File: src/rtl/proc_dmem_arb_pkg.sv
`default_nettype none
// ============================================================================
// Module      : proc_dmem_arb_pkg
// Description : Shared constants and types for the data-memory arbiter.
//               Owner encoding: P (processor data path) = 0,
//               X (host/loader/debug) = 1. Request types follow the
//               memory port encoding (0 = read, 1 = write).
// Revision    : 1.0 - initial release
// ============================================================================
package proc_dmem_arb_pkg;

    localparam logic OWNER_P   = 1'b0;
    localparam logic OWNER_X   = 1'b1;
    localparam logic MEM_READ  = 1'b0;
    localparam logic MEM_WRITE = 1'b1;

    // One entry of the in-flight tag pipeline.
    typedef struct packed {
        logic val;
        logic owner;
        logic is_read;
    } arb_tag_t;

endpackage
`default_nettype wire

File: src/rtl/proc_dmem_arb_rr.sv
`default_nettype none
// ============================================================================
// Module      : proc_dmem_arb_rr
// Description : Two-way round-robin picker. Holds the last-grant register
//               and produces a one-hot (or zero) grant.
//               req[0] = requester P, req[1] = requester X.
// Ports       : clk  - clock
//               rst  - asynchronous active-high reset
//               req  - request vector {X, P}
//               fire - a granted request was accepted this cycle
//               gnt  - grant vector {X, P}, combinational
// Revision    : 1.0 - initial release
// ============================================================================
module proc_dmem_arb_rr
    import proc_dmem_arb_pkg::*;
(
    input  logic       clk,
    input  logic       rst,
    input  logic [1:0] req,
    input  logic       fire,
    output logic [1:0] gnt
);

    logic r_last_grant;

    // P wins unless X also requests and P was the previous winner.
    always_comb begin
        gnt = 2'b00;
        if (req[0] && (!req[1] || (r_last_grant == OWNER_X))) begin
            gnt[0] = 1'b1;
        end else if (req[1]) begin
            gnt[1] = 1'b1;
        end
    end

    // Reset to X so that P takes the first conflict.
    always_ff @(posedge clk or posedge rst) begin
        if (rst) begin
            r_last_grant <= OWNER_X;
        end else if (fire) begin
            r_last_grant <= gnt[1] ? OWNER_X : OWNER_P;
        end
    end

endmodule
`default_nettype wire

File: src/rtl/proc_dmem_arb.sv
`default_nettype none
// ============================================================================
// Module      : proc_dmem_arb
// Description : Shares one fixed-latency pipelined data-memory port between
//               the processor data path (P) and the external host interface
//               (X). Round-robin grant, one request per cycle, responses
//               routed back to the issuing requester LAT cycles after issue.
//               Optional performance counters are built when the macro
//               PROC_DMEM_ARB_PERF_EN is defined; otherwise tied to zero.
// Ports       : clk, rst            - clock, async active-high reset
//               p_req_* / p_resp_*  - requester P request/response
//               x_req_* / x_resp_*  - requester X request/response
//               mem_req_*           - shared memory request port
//               mem_resp_rdata      - memory read data, LAT cycles later
//               perf_*_cnt          - saturating performance counters
// Parameters  : LAT   - memory read latency (1..4)
//               CNT_W - performance counter width
// Revision    : 1.0 - initial release
// ============================================================================
module proc_dmem_arb
    import proc_dmem_arb_pkg::*;
#(
    parameter int LAT   = 1,
    parameter int CNT_W = 16
) (
    input  logic             clk,
    input  logic             rst,

    input  logic             p_req_val,
    output logic             p_req_rdy,
    input  logic             p_req_type,
    input  logic [31:0]      p_req_addr,
    input  logic [31:0]      p_req_wdata,
    output logic             p_resp_val,
    output logic [31:0]      p_resp_rdata,

    input  logic             x_req_val,
    output logic             x_req_rdy,
    input  logic             x_req_type,
    input  logic [31:0]      x_req_addr,
    input  logic [31:0]      x_req_wdata,
    output logic             x_resp_val,
    output logic [31:0]      x_resp_rdata,

    output logic             mem_req_val,
    output logic             mem_req_type,
    output logic [31:0]      mem_req_addr,
    output logic [31:0]      mem_req_wdata,
    input  logic [31:0]      mem_resp_rdata,

    output logic [CNT_W-1:0] perf_conflict_cnt,
    output logic [CNT_W-1:0] perf_p_grant_cnt,
    output logic [CNT_W-1:0] perf_x_grant_cnt
);

    logic [1:0]  w_req;
    logic [1:0]  w_gnt;
    logic        w_p_fire;
    logic        w_x_fire;
    logic        w_fire;
    arb_tag_t    r_tag [LAT];
    arb_tag_t    w_last;
    logic [31:0] w_rdata;

    // ------------------------------------------------------------------
    // Arbitration
    // ------------------------------------------------------------------
    assign w_req = {x_req_val, p_req_val};

    proc_dmem_arb_rr u_rr (
        .clk  (clk),
        .rst  (rst),
        .req  (w_req),
        .fire (w_fire),
        .gnt  (w_gnt)
    );

    // Grant is already qualified by val, so rdy doubles as fire.
    assign p_req_rdy = w_gnt[0];
    assign x_req_rdy = w_gnt[1];
    assign w_p_fire  = p_req_val & w_gnt[0];
    assign w_x_fire  = x_req_val & w_gnt[1];
    assign w_fire    = w_p_fire | w_x_fire;

    // ------------------------------------------------------------------
    // Memory request mux; all-zero when nothing fires
    // ------------------------------------------------------------------
    always_comb begin
        mem_req_val   = w_fire;
        mem_req_type  = MEM_READ;
        mem_req_addr  = '0;
        mem_req_wdata = '0;
        if (w_p_fire) begin
            mem_req_type  = p_req_type;
            mem_req_addr  = p_req_addr;
            mem_req_wdata = p_req_wdata;
        end else if (w_x_fire) begin
            mem_req_type  = x_req_type;
            mem_req_addr  = x_req_addr;
            mem_req_wdata = x_req_wdata;
        end
    end

    // ------------------------------------------------------------------
    // Tag pipeline: LAT stages, shifted every cycle. The last stage lines
    // up with the cycle in which mem_resp_rdata is valid for that request.
    // ------------------------------------------------------------------
    always_ff @(posedge clk or posedge rst) begin
        if (rst) begin
            for (int i = 0; i < LAT; i++) begin
                r_tag[i] <= '0;
            end
        end else begin
            r_tag[0].val     <= w_fire;
            r_tag[0].owner   <= w_x_fire ? OWNER_X : OWNER_P;
            r_tag[0].is_read <= (mem_req_type == MEM_READ);
            for (int i = 1; i < LAT; i++) begin
                r_tag[i] <= r_tag[i-1];
            end
        end
    end

    assign w_last = r_tag[LAT-1];

    // ------------------------------------------------------------------
    // Response demux; write acks carry zero data
    // ------------------------------------------------------------------
    assign w_rdata      = w_last.is_read ? mem_resp_rdata : '0;
    assign p_resp_val   = w_last.val & (w_last.owner == OWNER_P);
    assign x_resp_val   = w_last.val & (w_last.owner == OWNER_X);
    assign p_resp_rdata = p_resp_val ? w_rdata : '0;
    assign x_resp_rdata = x_resp_val ? w_rdata : '0;

    // ------------------------------------------------------------------
    // Performance counters
    // ------------------------------------------------------------------
`ifdef PROC_DMEM_ARB_PERF_EN
    logic [CNT_W-1:0] r_conflict_cnt;
    logic [CNT_W-1:0] r_p_grant_cnt;
    logic [CNT_W-1:0] r_x_grant_cnt;

    // Each counter sticks at all-ones and clears only on reset.
    always_ff @(posedge clk or posedge rst) begin
        if (rst) begin
            r_conflict_cnt <= '0;
            r_p_grant_cnt  <= '0;
            r_x_grant_cnt  <= '0;
        end else begin
            if (p_req_val && x_req_val && !(&r_conflict_cnt)) begin
                r_conflict_cnt <= r_conflict_cnt + CNT_W'(1);
            end
            if (w_p_fire && !(&r_p_grant_cnt)) begin
                r_p_grant_cnt <= r_p_grant_cnt + CNT_W'(1);
            end
            if (w_x_fire && !(&r_x_grant_cnt)) begin
                r_x_grant_cnt <= r_x_grant_cnt + CNT_W'(1);
            end
        end
    end

    assign perf_conflict_cnt = r_conflict_cnt;
    assign perf_p_grant_cnt  = r_p_grant_cnt;
    assign perf_x_grant_cnt  = r_x_grant_cnt;
`else
    assign perf_conflict_cnt = '0;
    assign perf_p_grant_cnt  = '0;
    assign perf_x_grant_cnt  = '0;
`endif

endmodule
`default_nettype wire
File: config.mk
export PLATFORM = asap7
export DESIGN_NAME = proc_dmem_arb
export DESIGN_NICKNAME = d
export VERILOG_FILES = /design/src/rtl/proc_dmem_arb_pkg.sv /design/src/rtl/proc_dmem_arb_rr.sv /design/src/rtl/proc_dmem_arb.sv
export SDC_FILE = /design/constraint.sdc
export NUM_CORES = 1
export LEC_CHECK = 0
export BUFFER_PORTS_ARGS = -buffer_cell BUFx2_ASAP7_75t_R
export CAP_MARGIN = 10
export CORE_MARGIN = 3
export CORE_UTILIZATION = 37
export CORNER = WC
export CTS_BUF_LIST = BUFx4_ASAP7_75t_R
export CTS_CLUSTER_SIZE = 16
export DETAILED_ROUTE_END_ITERATION = 8
export PLACE_DENSITY = 0.83
export SYNTH_ARGS = -nofsm -noshare
export SYNTH_HDL_FRONTEND = slang
export SYNTH_HIERARCHICAL = 1
export SYNTH_MINIMUM_KEEP_SIZE = 0
export SYNTH_SLANG_ARGS = --single-unit
File: constraint.sdc
# times in ps, capacitances in fF
create_clock -name clk -period 420 [get_ports clk]
set_input_delay 84 -clock clk [delete_from_list [all_inputs] [get_ports clk]]
set_output_delay 84 -clock clk [all_outputs]
set_load 5 [all_outputs]
Word level (Yosys, flattened, before mapping)

Cells that the tools add are included.

Register bits: 4
Output and inout port bits: 182
Word-level logic and storage cells: 28

Muxes and demuxes: 14
Bitwise operators: 7
Reductions and logical operators: 3

Operators by type and width:

| kind               | count |
|---|---|
| 32-bit two-way mux | 7 |
| 1-bit two-way mux  | 7 |
| 1-bit AND          | 4 |
| 1-bit NOT          | 2 |
| 1-bit logical AND  | 1 |
| 1-bit logical NOT  | 1 |
| 1-bit logical OR   | 1 |
| 1-bit bitwise OR   | 1 |

Longest topological paths before layout

Gate-level depths: netlist of the first run.

Depth after elaboration: 8
Gate-level depth with buffers: 7
Depth with buffers taken out: 6

Modules after synthesis

Netlist of the first run, hierarchy kept.

By module, submodules not included:

| module           | times used | cells each | area each (um^2) | sequential area each (um^2) |
|---|---|---|---|---|
| proc_dmem_arb    | 1          | 371        | 36.377           | 1.137 |
| proc_dmem_arb_rr | 1          | 8          | 0.933            | 0.379 |

Worst setup path before layout of the first run

OpenSTA, ideal clock, no wires.

Path type: flip-flop to output port
Start: reg u_rr.r_last_grant
End: out mem_req_addr[0]
Arrival: 345.3 ps
Required time: 336.0 ps
Path slack: -9.3 ps
Stages on the path, launching flop included: 6
Buffers on the path: 2
Cells stage by stage: DFFASRHQNx1 > AOI21x1 > BUFx12f > BUFx6f > AND3x1 > AO21x2

RTL lines:

| what                   | line                   | text |
|---|---|---|
| start, declared        | proc_dmem_arb_rr.sv:24 | `logic r_last_grant;` |
| start signal, assigned | proc_dmem_arb_rr.sv:41 | `r_last_grant <= gnt[1] ? OWNER_X : OWNER_P;` |
| 1-bit logical OR       | proc_dmem_arb_rr.sv:29 | `if (req[0] && (!req[1] \|\| (r_last_grant == OWNER_X))) begin` |
| 1-bit logical AND      | proc_dmem_arb_rr.sv:29 |  |
| 1-bit two-way mux      | proc_dmem_arb_rr.sv:29 |  |
| net p_req_rdy          | proc_dmem_arb.sv:30    | `output logic p_req_rdy,` |
| 1-bit AND              | proc_dmem_arb.sv:81    | `assign w_p_fire = p_req_val & w_gnt[0];` |
| 32-bit two-way mux     | proc_dmem_arb.sv:93    | `if (w_p_fire) begin` |
| end, declared          | proc_dmem_arb.sv:47    | `output logic [31:0] mem_req_addr,` |

The timed path passes the listed nets, and every way through them passes these cells.

Final worst setup path of the first run

Start: reg u_rr.r_last_grant
End: out mem_req_wdata[0]

Longest elaborated chain between the ends: 6

Ends and longest elaborated chain:

| what                   | line                   | text |
|---|---|---|
| 1-bit logical OR (*)   | proc_dmem_arb_rr.sv:29 |  |
| 1-bit logical AND (*)  | proc_dmem_arb_rr.sv:29 |  |
| 1-bit two-way mux      | proc_dmem_arb_rr.sv:29 |  |
| 1-bit AND              | proc_dmem_arb.sv:82    | `assign w_x_fire = x_req_val & w_gnt[1];` |
| 32-bit two-way mux     | proc_dmem_arb.sv:97    | `end else if (w_x_fire) begin` |
| 32-bit two-way mux (*) | proc_dmem_arb.sv:93    |  |
| end, declared          | proc_dmem_arb.sv:48    | `output logic [31:0] mem_req_wdata,` |

Every way passes the cells marked *; elsewhere a longest branch is shown, timed or not.

==> results by group, run 1 <==
Critical path
  – Reg-to-reg critical path startpoint: u_rr/r_last_grant$_DFFE_PP1P_
  – Req. time, crit path: 336 ps
  – Delay-heaviest family, CP: buffers and inverters
  – Critical path startpoint category: register
  – Max incr delay on CP: 105 ps
  – Critical path launch point: u_rr/r_last_grant$_DFFE_PP1P_
  – Data arrival time at the worst-slack endpoint: 394 ps
  – Worst Path Class, Setup: reg -> out
  – Maximum net fanout on the critical path: 8
  – Ordered list of cells on the worst path: AOI21x1, BUFx6f, NAND2x2, BUFx6f, AO21x1, BUFx3
  – Cell type of the slowest stage on the worst timing path: DFFASRHQNx1_ASAP7_75t_R
  – Crit end category: output pin
  – Most frequent CP cell: BUFx6f_ASAP7_75t_R
  – Buffers plus inverters on the worst setup path: 3

Global routing
  – Pin count of the biggest net entering global routing: 65
  – Wire length of the first global-routing pass: 3030 um
  – Total track usage: 9.57%
  – Global route overflow: 0
  – Via count of the first global-routing pass: 4,633

CTS
  – CTS Root Buffer Type: BUFx4_ASAP7_75t_R
  – Clk pin slew, worst setup/hold paths: 15 ps
  – Max Buffers Root-to-Sink: 2
  – TritonCTS clock tree: done
  – CTS Buf Count: 3
  – Clock insertion delay at the later pin of the skew report: 63 ps
  – Post-CTS Hold Buffers: 0
  – CTS Sinks: 4
  – CTS H-tree depth: 1

Power
  – Power after layout: 0.225 mW
  – Leakage dissipation: 1130 nW
  – Max IR drop VDD: 1470 uV
  – PwrDens: 3470 nW/um2

Timing
  – Final-report hold violation count: 0
  – Hold slack: 17.6 ps
  – Setup Skew: 0.986 ps
  – Slew at the pin closest to its max-slew limit: 101 ps
  – Setup repair after global routing missed its margin: true
  – Smallest setup slack after layout: -58.2 ps
  – Period Utilization, post-route: 114%
  – Fmax: 2090 MHz
  – Relative max-transition margin: 68.3%
  – Post-layout min period: 478 ps
  – Final setup vio count: 106
  – Pins Over Slew Limit: 0

Floorplanning
  – Full die area: 257 um2
  – Die height: 16.0 um
  – I/O pin count: 348
  – Std-Cell Rows: 36
  – Width of the die: 16.0 um
  – Initial Util: 38.4%
  – Core area: 97.1 um2

Synthesis
  – Sequential cell area fraction in the yosys report: 4.06%
  – Gate Count Post-Synth: 379
  – Total of flip-flops plus latches after synthesis: 4
  – Largest cells by area after synthesis: AND3x1_ASAP7_75t_R, AO21x2_ASAP7_75t_R, BUFx2_ASAP7_75t_R, AND4x1_ASAP7_75t_R, BUFx12f_ASAP7_75t_R
  – Synth warnings: 33
  – Mean cell area of the mapped netlist: 0.0984 um2
  – Mapped cell area: 37.3 um2
  – Cell type with the highest aggregate area in the netlist: AND3x1_ASAP7_75t_R
  – Area share of the largest cell type after synthesis: 38.0%
  – Number of different library cells in the post-synthesis netlist: 20

Routing
  – M2 wire length: 585 um
  – Number of vias per cell after detailed routing: 6.62
  – DR vias: 5,007
  – Count of nets left with antenna violations after detail routing: 0
  – Wire length on M3: 894 um
  – Pre-antenna DRT Iters: 4
  – Count of unresolved DRC violations after routing: 0
  – Total detailed-routing wirelength: 2340 um
  – 1st-iter DRT viols: 194
  – Per-cell routed wire length: 3.10 um
  – M4 wire length: 552 um

Placed design
  – Detailed-placement wirelength estimate: 1910 um
  – Buffers added on ports: 299
  – DP Cell Count: 729
  – Global placement routability congestion: 0.575
  – Setup slack after placement: -15.7 ps
  – Standard cell area after detailed placement: 56.1 um2

Flow run
  – Max-cap violation count: 0

Cells and area
  – Net count reported at finish: 852
  – Final design area excluding fillers: 64.8 um2
  – Final Non-Filler Cells: 756
  – Proportion of layout cells with a drive suffix above 1: 61.8%
  – Antenna Diode Count: 0
  – Relative area change from synthesis to final layout: 73.6%

Min path
  – Path type of the worst min-delay path: in -> async

Outcome
  – Status: finished with violations
  – Violations in the final reports: setup timing
[registers in the layout (all words and copies together), names as in the netlist]
register	cells
r_tag	3
u_rr/r_last_grant	1
[cell usage after synthesis]
cell type                number
AO21x1_ASAP7_75t_R            6
NOR2x2_ASAP7_75t_R            1
NAND2x2_ASAP7_75t_R           1
BUFx4f_ASAP7_75t_R            8
NOR2x1_ASAP7_75t_R            1
BUFx12f_ASAP7_75t_R          12
AOI21x1_ASAP7_75t_R           2
BUFx3_ASAP7_75t_R             8
AND4x1_ASAP7_75t_R           32
BUFx2_ASAP7_75t_R            64
AND2x2_ASAP7_75t_R            2
BUFx6f_ASAP7_75t_R            6
AO21x2_ASAP7_75t_R           61
OA21x2_ASAP7_75t_R            1
INVx1_ASAP7_75t_R             2
AND3x1_ASAP7_75t_R          162
TIEHIx1_ASAP7_75t_R           2
TIELOx1_ASAP7_75t_R           1
DFFASRHQNx1_ASAP7_75t_R       4
INVx2_ASAP7_75t_R             3
[worst paths after layout]
path,endpoint,slack [ps],cells after the start
worst max register to register,u_rr/r_last_grant$_DFFE_PP1P_,30,7
max in group asynchronous,u_rr/r_last_grant$_DFFE_PP1P_,368,2
worst max-delay path,mem_req_wdata[0],-58,6
worst min register to register,u_rr/r_last_grant$_DFFE_PP1P_,178,4
worst min-delay path,u_rr/r_last_grant$_DFFE_PP1P_,18,2
min in group clk,r_tag[0]$_DFF_PP0_,97,4
[layout make-up]
type / count / area, um2
clock buffers: 3 / 0.306
fillers: 507 / 32.3
inverters: 5 / 0.292
multi-input cells: 272 / 25.5
flip-flops and latches: 4 / 1.52
well taps: 72 / 2.10
tie cells: 52 / 2.27
repair buffers: 348 / 32.8
[metal layers]
layer  global-route usage (%)  vias to the layer above  part of all wire [%]
M6                          0                        0                  0.13
M7                          0                        -                     0
M3                       15.0                      570                    38
M4                       11.6                      179                    24
M1                          -                     1888                     -
M5                       7.84                        2                    13
M2                       14.1                     2368                    25
[timing repair]
action                                  CTS  global route
endpoints found under the setup margin  133           115
endpoints found under the hold margin     0             0
pin swaps                                12            58
gates resized for setup                 107           159
setup buffers                             5             6
cloned                                    6             7
[per-stage QoR]
stage / util [%] / setup TNS [ps]
2_1_floorplan: - / -266
3_3_place_gp: 57.7 / -338
3_5_place_dp: 57.7 / -463
4_1_cts: 61.8 / -3081
5_1_grt: 66.7 / -4536
6_report: 66.7 / -3443
[layout by cell type (no fill, tap or decap)]
master                   count
BUFx4_ASAP7_75t_R            3
OA21x2_ASAP7_75t_R           1
NOR2x2_ASAP7_75t_R           3
AO21x2_ASAP7_75t_R          61
AO21x1_ASAP7_75t_R           6
INVx4_ASAP7_75t_R            1
AND4x1_ASAP7_75t_R          32
DFFASRHQNx1_ASAP7_75t_R      4
BUFx12f_ASAP7_75t_R          2
INVx1_ASAP7_75t_R            2
INVx2_ASAP7_75t_R            2
BUFx10_ASAP7_75t_R           2
TIELOx1_ASAP7_75t_R         48
NOR2x1_ASAP7_75t_R           1
BUFx3_ASAP7_75t_R           88
AOI21x1_ASAP7_75t_R          2
TIEHIx1_ASAP7_75t_R          4
BUFx6f_ASAP7_75t_R          75
AND3x1_ASAP7_75t_R         162
NAND2x2_ASAP7_75t_R          2
AND2x2_ASAP7_75t_R           2
BUFx2_ASAP7_75t_R          181
[worst register-to-register path, stage by stage (launching register included)]
cell and delay, ps:
DFFASRHQNx1_ASAP7_75t_R 105, OA21x2_ASAP7_75t_R 56, BUFx6f_ASAP7_75t_R 43, AND2x2_ASAP7_75t_R 44
AO21x1_ASAP7_75t_R 37, BUFx2_ASAP7_75t_R 36, NOR2x1_ASAP7_75t_R 16, AO21x2_ASAP7_75t_R 24
[power breakdown]
group	switching [mW]	internal, mW
combinational	0.107	0.0930
sequential	0.000963	0.00855
clock	0.00350	0.00993
[kinds of logic after synthesis]
group	after synthesis	synth area share [%]
other	3	0.352
buffers and inverters	103	28.4
DFF	4	4.06
and+or+nand+nor	199	48.2
AOI/OAI and AO/OA	70	19.0
Power figures use the tool's default switching activity.
==> run 2: changes to the inputs <==
Settings changed: ABC_AREA set to 1, CORE_UTILIZATION 37 to 41, RECOVER_POWER set to 100, SKIP_LAST_GASP set to 1.
==> run 2 against run 1 <==
Against the previous run:
- critical path type unchanged
- worst hold slack gained 1.1 ps
- global-route usage shrank 0.17 points
- fmax shrank 1.6%
- clock skew shrank 0.35 ps
- count of clock-buffer cells in the layout is the same
- the run still ends with setup timing unresolved
- critical path depth grew 1
- power grew 9.4%
==> results by group, run 2 <==
Outcome
  – Status: finished with violations
  – Violations in the final reports: setup timing

Synthesis
  – Commonest register cell after synthesis: DFFASRHQNx1_ASAP7_75t_R
  – Largest cells by area after synthesis: NAND3x1_ASAP7_75t_R, OAI21x1_ASAP7_75t_R, BUFx2_ASAP7_75t_R, AND4x1_ASAP7_75t_R, AND3x1_ASAP7_75t_R
  – Total of flip-flops plus latches after synthesis: 4
  – Mean cell area of the mapped netlist: 0.121 um2
  – Gate Count Post-Synth: 391
  – Number of different library cells in the post-synthesis netlist: 19
  – Mapped cell area: 47.2 um2
  – Area share of the largest cell type after synthesis: 44.2%
  – Top-count cell post-synth: NAND3x1_ASAP7_75t_R
  – Synth cell count leaders: NAND3x1_ASAP7_75t_R, BUFx2_ASAP7_75t_R, OAI21x1_ASAP7_75t_R
  – Async S/R FF share, synth: 100%
  – Complex-gate fraction of the synthesized area: 17.0%
  – Post-synthesis simple-gate area fraction: 58.6%
  – Area share of xor/xnor cells in the synthesized design: 0%
  – Cell type with the highest aggregate area in the netlist: NAND3x1_ASAP7_75t_R
  – Sequential cell area fraction in the yosys report: 3.21%
  – Synth warnings: 33
  – Largest family of logic cells by synthesized area: simple AND/OR/NAND/NOR gates
  – Adder-Cell Fraction of Synth Area: 0%

Routing
  – Pre-antenna DRT Iters: 4
  – Count of unresolved DRC violations after routing: 0
  – Total detailed-routing wirelength: 2440 um
  – Number of vias per cell after detailed routing: 6.80
  – DR vias: 5,273
  – Per-cell routed wire length: 3.15 um
  – Count of nets left with antenna violations after detail routing: 0
  – 1st-iter DRT viols: 134

Critical path
  – Worst Path Class, Setup: reg -> out
  – Max incr delay on CP: 109 ps
  – Setup slack of the most critical reg-to-reg path: 33 ps
  – Req. time, crit path: 336 ps
  – Endpoint of the worst-slack reg-to-reg timing path: u_rr/r_last_grant$_DFFE_PP1P_
  – R2R depth: 8
  – Critical path launch point: u_rr/r_last_grant$_DFFE_PP1P_
  – Ordered list of cells on the worst path: AOI21x1, BUFx6f, NAND2x2, INVx5, BUFx6f, OAI21x1, BUFx2
  – Maximum net fanout on the critical path: 7
  – Reg-to-reg critical path startpoint: u_rr/r_last_grant$_DFFE_PP1P_
  – CP Capture Point: mem_req_wdata[21]
  – Data arrival time at the worst-slack endpoint: 402 ps
  – Most frequent CP cell: BUFx6f_ASAP7_75t_R
  – Critical path startpoint category: register
  – Crit end category: output pin
  – Cell type of the slowest stage on the worst timing path: DFFASRHQNx1_ASAP7_75t_R

Floorplanning
  – Initial Util: 43.0%
  – Die height: 16.7 um
  – I/O pin count: 348
  – Full die area: 280 um2
  – Width of the die: 16.7 um
  – Core area: 110 um2
  – Std-Cell Rows: 38

Placed design
  – Standard cell area after detailed placement: 68.8 um2
  – Detailed-placement wirelength estimate: 2110 um
  – Global placement routability congestion: 0.559
  – Buffers added on ports: 299
  – Setup slack after placement: -28.6 ps

CTS
  – CTS Root Buffer Type: BUFx4_ASAP7_75t_R
  – CTS H-tree depth: 1
  – CTS Sinks: 4
  – Clock insertion delay at the later pin of the skew report: 63 ps
  – TritonCTS clock tree: done
  – Max Buffers Root-to-Sink: 2
  – Clk pin slew, worst setup/hold paths: 15 ps
  – CTS Buf Count: 3

Flow run
  – Max-cap violation count: 0

Timing
  – Post-layout min period: 486 ps
  – Period Utilization, post-route: 116%
  – Pins Over Slew Limit: 0
  – Relative max-transition margin: 53.9%
  – Final-report hold violation count: 0
  – Setup tns final: -4138 ps
  – Smallest setup slack after layout: -66.0 ps
  – Slew at the pin closest to its max-slew limit: 147 ps
  – Setup Skew: 0.633 ps
  – Setup repair after global routing missed its margin: true
  – Final setup vio count: 93
  – Fmax: 2060 MHz

Global routing
  – Global Route M3 Usage: 15.4%
  – Total track usage: 9.39%
  – Layer carrying the most global-route usage: M3
  – Global route overflow: 0
  – Global-route M2 utilization: 13.5%
  – M4 demand-to-capacity share in global routing: 12.1%
  – Wire length of the first global-routing pass: 3260 um
  – Via count of the first global-routing pass: 4,998
  – Pin count of the biggest net entering global routing: 34

Cells and area
  – Final design area excluding fillers: 74.8 um2
  – Net count reported at finish: 868
  – Flip-flop count of the largest register, all copies and words added: 3
  – Most common cell after layout, fill and taps aside: BUFx2_ASAP7_75t_R
  – Most flops, register: r_tag
  – Relative area change from synthesis to final layout: 58.5%
  – Most frequent cells in the layout: BUFx2_ASAP7_75t_R, NAND3x1_ASAP7_75t_R, BUFx3_ASAP7_75t_R, OAI21x1_ASAP7_75t_R, TIELOx1_ASAP7_75t_R
  – Largest registers in the final layout: r_tag x3, u_rr/r_last_grant x1
  – Proportion of layout cells with a drive suffix above 1: 53.3%
  – Antenna Diode Count: 0

Power
  – Max IR drop VDD: 2020 uV
  – PwrDens: 3280 nW/um2
  – Leakage dissipation: 1070 nW

Min path
  – Path type of the worst min-delay path: in -> async
## run 2: cell count changes after synthesis, moves of 5 or more
| cell | previous run | this run |
|---|---|---|
| AND3x1_ASAP7_75t_R | 162 | 32 |
| NAND3x1_ASAP7_75t_R | 0 | 130 |
| OAI21x1_ASAP7_75t_R | 0 | 67 |
| AO21x2_ASAP7_75t_R | 61 | 0 |
| BUFx12f_ASAP7_75t_R | 12 | 5 |
| AO21x1_ASAP7_75t_R | 6 | 0 |
| BUFx2_ASAP7_75t_R | 64 | 70 |
| BUFx4f_ASAP7_75t_R | 8 | 14 |
| INVx1_ASAP7_75t_R | 2 | 7 |
## run 2: worst min-delay path by stage
stage,cells after the start,slack [ps],to,startpoint
2_1_floorplan,1,54,u_rr/r_last_grant$_DFFE_PP1P_,rst
6_report,2,19,u_rr/r_last_grant$_DFFE_PP1P_,rst
4_1_cts,2,20,u_rr/r_last_grant$_DFFE_PP1P_,rst
3_5_place_dp,2,87,u_rr/r_last_grant$_DFFE_PP1P_,rst
3_3_place_gp,2,86,u_rr/r_last_grant$_DFFE_PP1P_,rst
5_1_grt,2,21,u_rr/r_last_grant$_DFFE_PP1P_,rst
## run 2: layout make-up
class	instances	area [um2]
clock buffer	3	0.306
tap	76	2.22
inverter	11	0.685
multi-input combinational	271	35.9
fill	481	34.9
sequential	4	1.52
timing repair inverter	1	0.0875
timing repair buffer	358	31.8
tie	52	2.27
## run 2: logic make-up after synthesis
logic type | after synthesis
simple gates | 202
other cells | 3
buf+inv | 113
flops | 4
compound gates | 69
## run 2: repair_timing
item / in CTS / in global routing
hold buffers: 0 / 0
gates cloned: 0 / 8
endpoints found under the setup margin: 133 / 132
setup buffers: 3 / 6
pin swaps: 1 / 7
gates resized for setup: 43 / 138
## run 2: critical path, delay by kind of cell (launching register included)
family | cells | cell delay [ps]
AOI/OAI and AO/OA | 2 | 48
buffers and inverters | 4 | 152
DFF | 1 | 109
and+or+nand+nor | 1 | 26
## run 2: metrics by stage
stage / instances / power, mW / utilization [%] / hold slack [ps]
floorplan: 440 / 0.158 / - / 53.9
global placement: 756 / 0.204 / 62.7 / 85.7
detailed placement: 756 / 0.207 / 62.7 / 87.1
CTS: 762 / 0.229 / 64.8 / 19.8
global route: 776 / 0.254 / 68.2 / 21.2
finish: 776 / 0.246 / 68.2 / 18.7
## run 2: power breakdown
part / switching (mW) / leakage [nW] / internal [mW]
sequential: 0.00129 / 9.74 / 0.00898
combinational: 0.135 / 1050 / 0.0866
clock: 0.00342 / 4.95 / 0.00993
## run 2: metal layers
metal,wire length [um],vias to the layer above
M1,-,1918
M2,570,2652
M3,969,529
M4,617,174
M5,284,0
M6,0,0
M7,0,-
==> run 3: changes to the inputs <==
==> constraint.sdc (replaced) <==
# times in ps, capacitances in fF
create_clock -name clk -period 420 [get_ports clk]
set_input_delay 42 -clock clk [delete_from_list [all_inputs] [get_ports clk]]
set_output_delay 42 -clock clk [all_outputs]
set_load 5 [all_outputs]
==> run 3 against run 2 <==
Against the previous run:
- the run still ends with setup timing unresolved
- worst hold slack lost 13 ps
- first-iteration DRC count grew 16%
- via count shrank 4.4%
- non-clock buffer count shrank 16
- cell area shrank 5.8%
- worst setup slack gained 41 ps
- final cell count shrank 2.1%
- core utilization shrank 3.9 points
- count of clock-buffer cells in the layout is the same
- flip-flop and latch count is the same
- sequential power is essentially flat
- critical endpoint is now mem_req_addr[15]
- largest power group unchanged
==> results by group, run 3 (synthesized netlist as in run 2, its figures left out) <==
Outcome
  – Status: finished with violations
  – Violations in the final reports: setup timing

Cells and area
  – Final Non-Filler Cells: 760
  – Net count reported at finish: 852
  – Antenna Diode Count: 0
  – Finished Core Util: 64.3%
  – Flip-flop count of the largest register, all copies and words added: 3
  – Relative area change from synthesis to final layout: 49.3%
  – Most frequent cells in the layout: BUFx2_ASAP7_75t_R, NAND3x1_ASAP7_75t_R, OAI21x1_ASAP7_75t_R, TIELOx1_ASAP7_75t_R, BUFx3_ASAP7_75t_R
  – Proportion of layout cells with a drive suffix above 1: 51.9%
  – Most common cell after layout, fill and taps aside: BUFx2_ASAP7_75t_R
  – Largest registers in the final layout: r_tag x3, u_rr/r_last_grant x1
  – Most flops, register: r_tag

Routing
  – Total detailed-routing wirelength: 2330 um
  – DR vias: 5,039
  – Count of unresolved DRC violations after routing: 0
  – Count of nets left with antenna violations after detail routing: 0
  – Per-cell routed wire length: 3.07 um
  – Number of vias per cell after detailed routing: 6.63
  – 1st-iter DRT viols: 155
  – Pre-antenna DRT Iters: 4

Timing
  – Relative max-transition margin: 22.6%
  – Fmax: 2250 MHz
  – Setup repair after global routing missed its margin: true
  – Final setup vio count: 65
  – Slew at the pin closest to its max-slew limit: 248 ps
  – Setup Skew: 2.06 ps
  – Period Utilization, post-route: 106%
  – Final-report hold violation count: 0
  – Smallest setup slack after layout: -24.7 ps
  – Post-layout min period: 445 ps
  – Pins Over Slew Limit: 0

Power
  – Power after layout: 0.229 mW
  – Leakage dissipation: 910 nW
  – PwrDens: 3250 nW/um2
  – Max IR drop VDD: 2030 uV

Floorplanning
  – Width of the die: 16.7 um
  – I/O pin count: 348
  – Initial Util: 43.0%
  – Core area: 110 um2
  – Die height: 16.7 um
  – Std-Cell Rows: 38
  – Full die area: 280 um2

Global routing
  – Global route overflow: 0
  – Wire length of the first global-routing pass: 3220 um
  – Via count of the first global-routing pass: 4,996
  – Total track usage: 9.33%
  – Pin count of the biggest net entering global routing: 49

Critical path
  – Most frequent CP cell: OAI21x1_ASAP7_75t_R
  – Max incr delay on CP: 105 ps
  – Worst Path Class, Setup: reg -> out
  – Req. time, crit path: 378 ps
  – Delay-heaviest family, CP: buffers and inverters
  – Ordered list of cells on the worst path: OAI21x1, INVx4, BUFx12f, NAND3x1, OAI21x1, BUFx2
  – Crit end category: output pin
  – Number of cells on the critical path: 6
  – Buffers plus inverters on the worst setup path: 3
  – Critical path startpoint category: register
  – Data arrival time at the worst-slack endpoint: 403 ps
  – Maximum net fanout on the critical path: 24
  – Cell type of the slowest stage on the worst timing path: DFFASRHQNx1_ASAP7_75t_R
  – R2R depth: 7

CTS
  – CTS Sinks: 4
  – CTS Root Buffer Type: BUFx4_ASAP7_75t_R
  – CTS Buf Count: 3
  – TritonCTS clock tree: done
  – CTS H-tree depth: 1
  – Clock insertion delay at the later pin of the skew report: 63 ps
  – Max Buffers Root-to-Sink: 2
  – Clk pin slew, worst setup/hold paths: 16 ps

Placed design
  – Setup slack after placement: 8.19 ps
  – Detailed-placement wirelength estimate: 2060 um
  – Global placement routability congestion: 0.616
  – DP Cell Count: 744
  – Buffers added on ports: 299

Flow run
  – Max-cap violation count: 0

Min path
  – Path type of the worst min-delay path: in -> async
## run 3: path summary, 6_finish.rpt
kind,start,to,slack [ps]
min in group clk,x_req_type,r_tag[0]$_DFF_PP0_,21
worst min-delay path,rst,u_rr/r_last_grant$_DFFE_PP1P_,5
max in group asynchronous,rst,u_rr/r_last_grant$_DFFE_PP1P_,380
worst max register to register,u_rr/r_last_grant$_DFFE_PP1P_,u_rr/r_last_grant$_DFFE_PP1P_,63
worst max-delay path,u_rr/r_last_grant$_DFFE_PP1P_,mem_req_addr[15],-25
worst min register to register,u_rr/r_last_grant$_DFFE_PP1P_,u_rr/r_last_grant$_DFFE_PP1P_,175
## run 3: power breakdown
group	internal, mW	switching (mW)
combinational	0.0740	0.130
clock	0.00993	0.00360
sequential	0.00897	0.00112
## run 3: layout make-up
class / instances / area (um2)
well taps: 76 / 2.22
multi-input cells: 271 / 35.8
inverters: 11 / 0.642
tie cells: 52 / 2.27
fillers: 502 / 39.2
repair inverters: 1 / 0.0729
flip-flops and latches: 4 / 1.52
repair buffers: 342 / 27.6
clock buffers: 3 / 0.306
## run 3: worst min-delay path: cells and delay by family
family / cells / cell delay [ps]
buffers and inverters: 3 / 69
## run 3: repair_timing
item                                   CTS  global route
setup buffers                            8             2
gates cloned                             2             0
resized for setup                       33            33
pin swaps                                2             0
setup endpoints to repair               67            69
endpoints found under the hold margin    4             0
hold buffers                             1             0
## run 3: through the flow
stage / hold slack (ps) / area, um2 / setup TNS [ps]
detailed placement: 46.5 / 67.6 / 0
global route: 8.91 / 70.5 / -1964
global placement: 45.3 / 67.6 / 0
floorplan: 11.9 / 49.4 / 0
CTS: 6.44 / 69.7 / -1194
finish: 5.28 / 70.5 / -1193
## run 3: metal layers
metal,global-route usage (%),vias up,wire (um)
M7,0,-,0
M5,7.80,2,326
M3,14.6,496,851
M4,11.5,170,596
M2,13.4,2485,559
M1,-,1886,-
M6,0,0,0
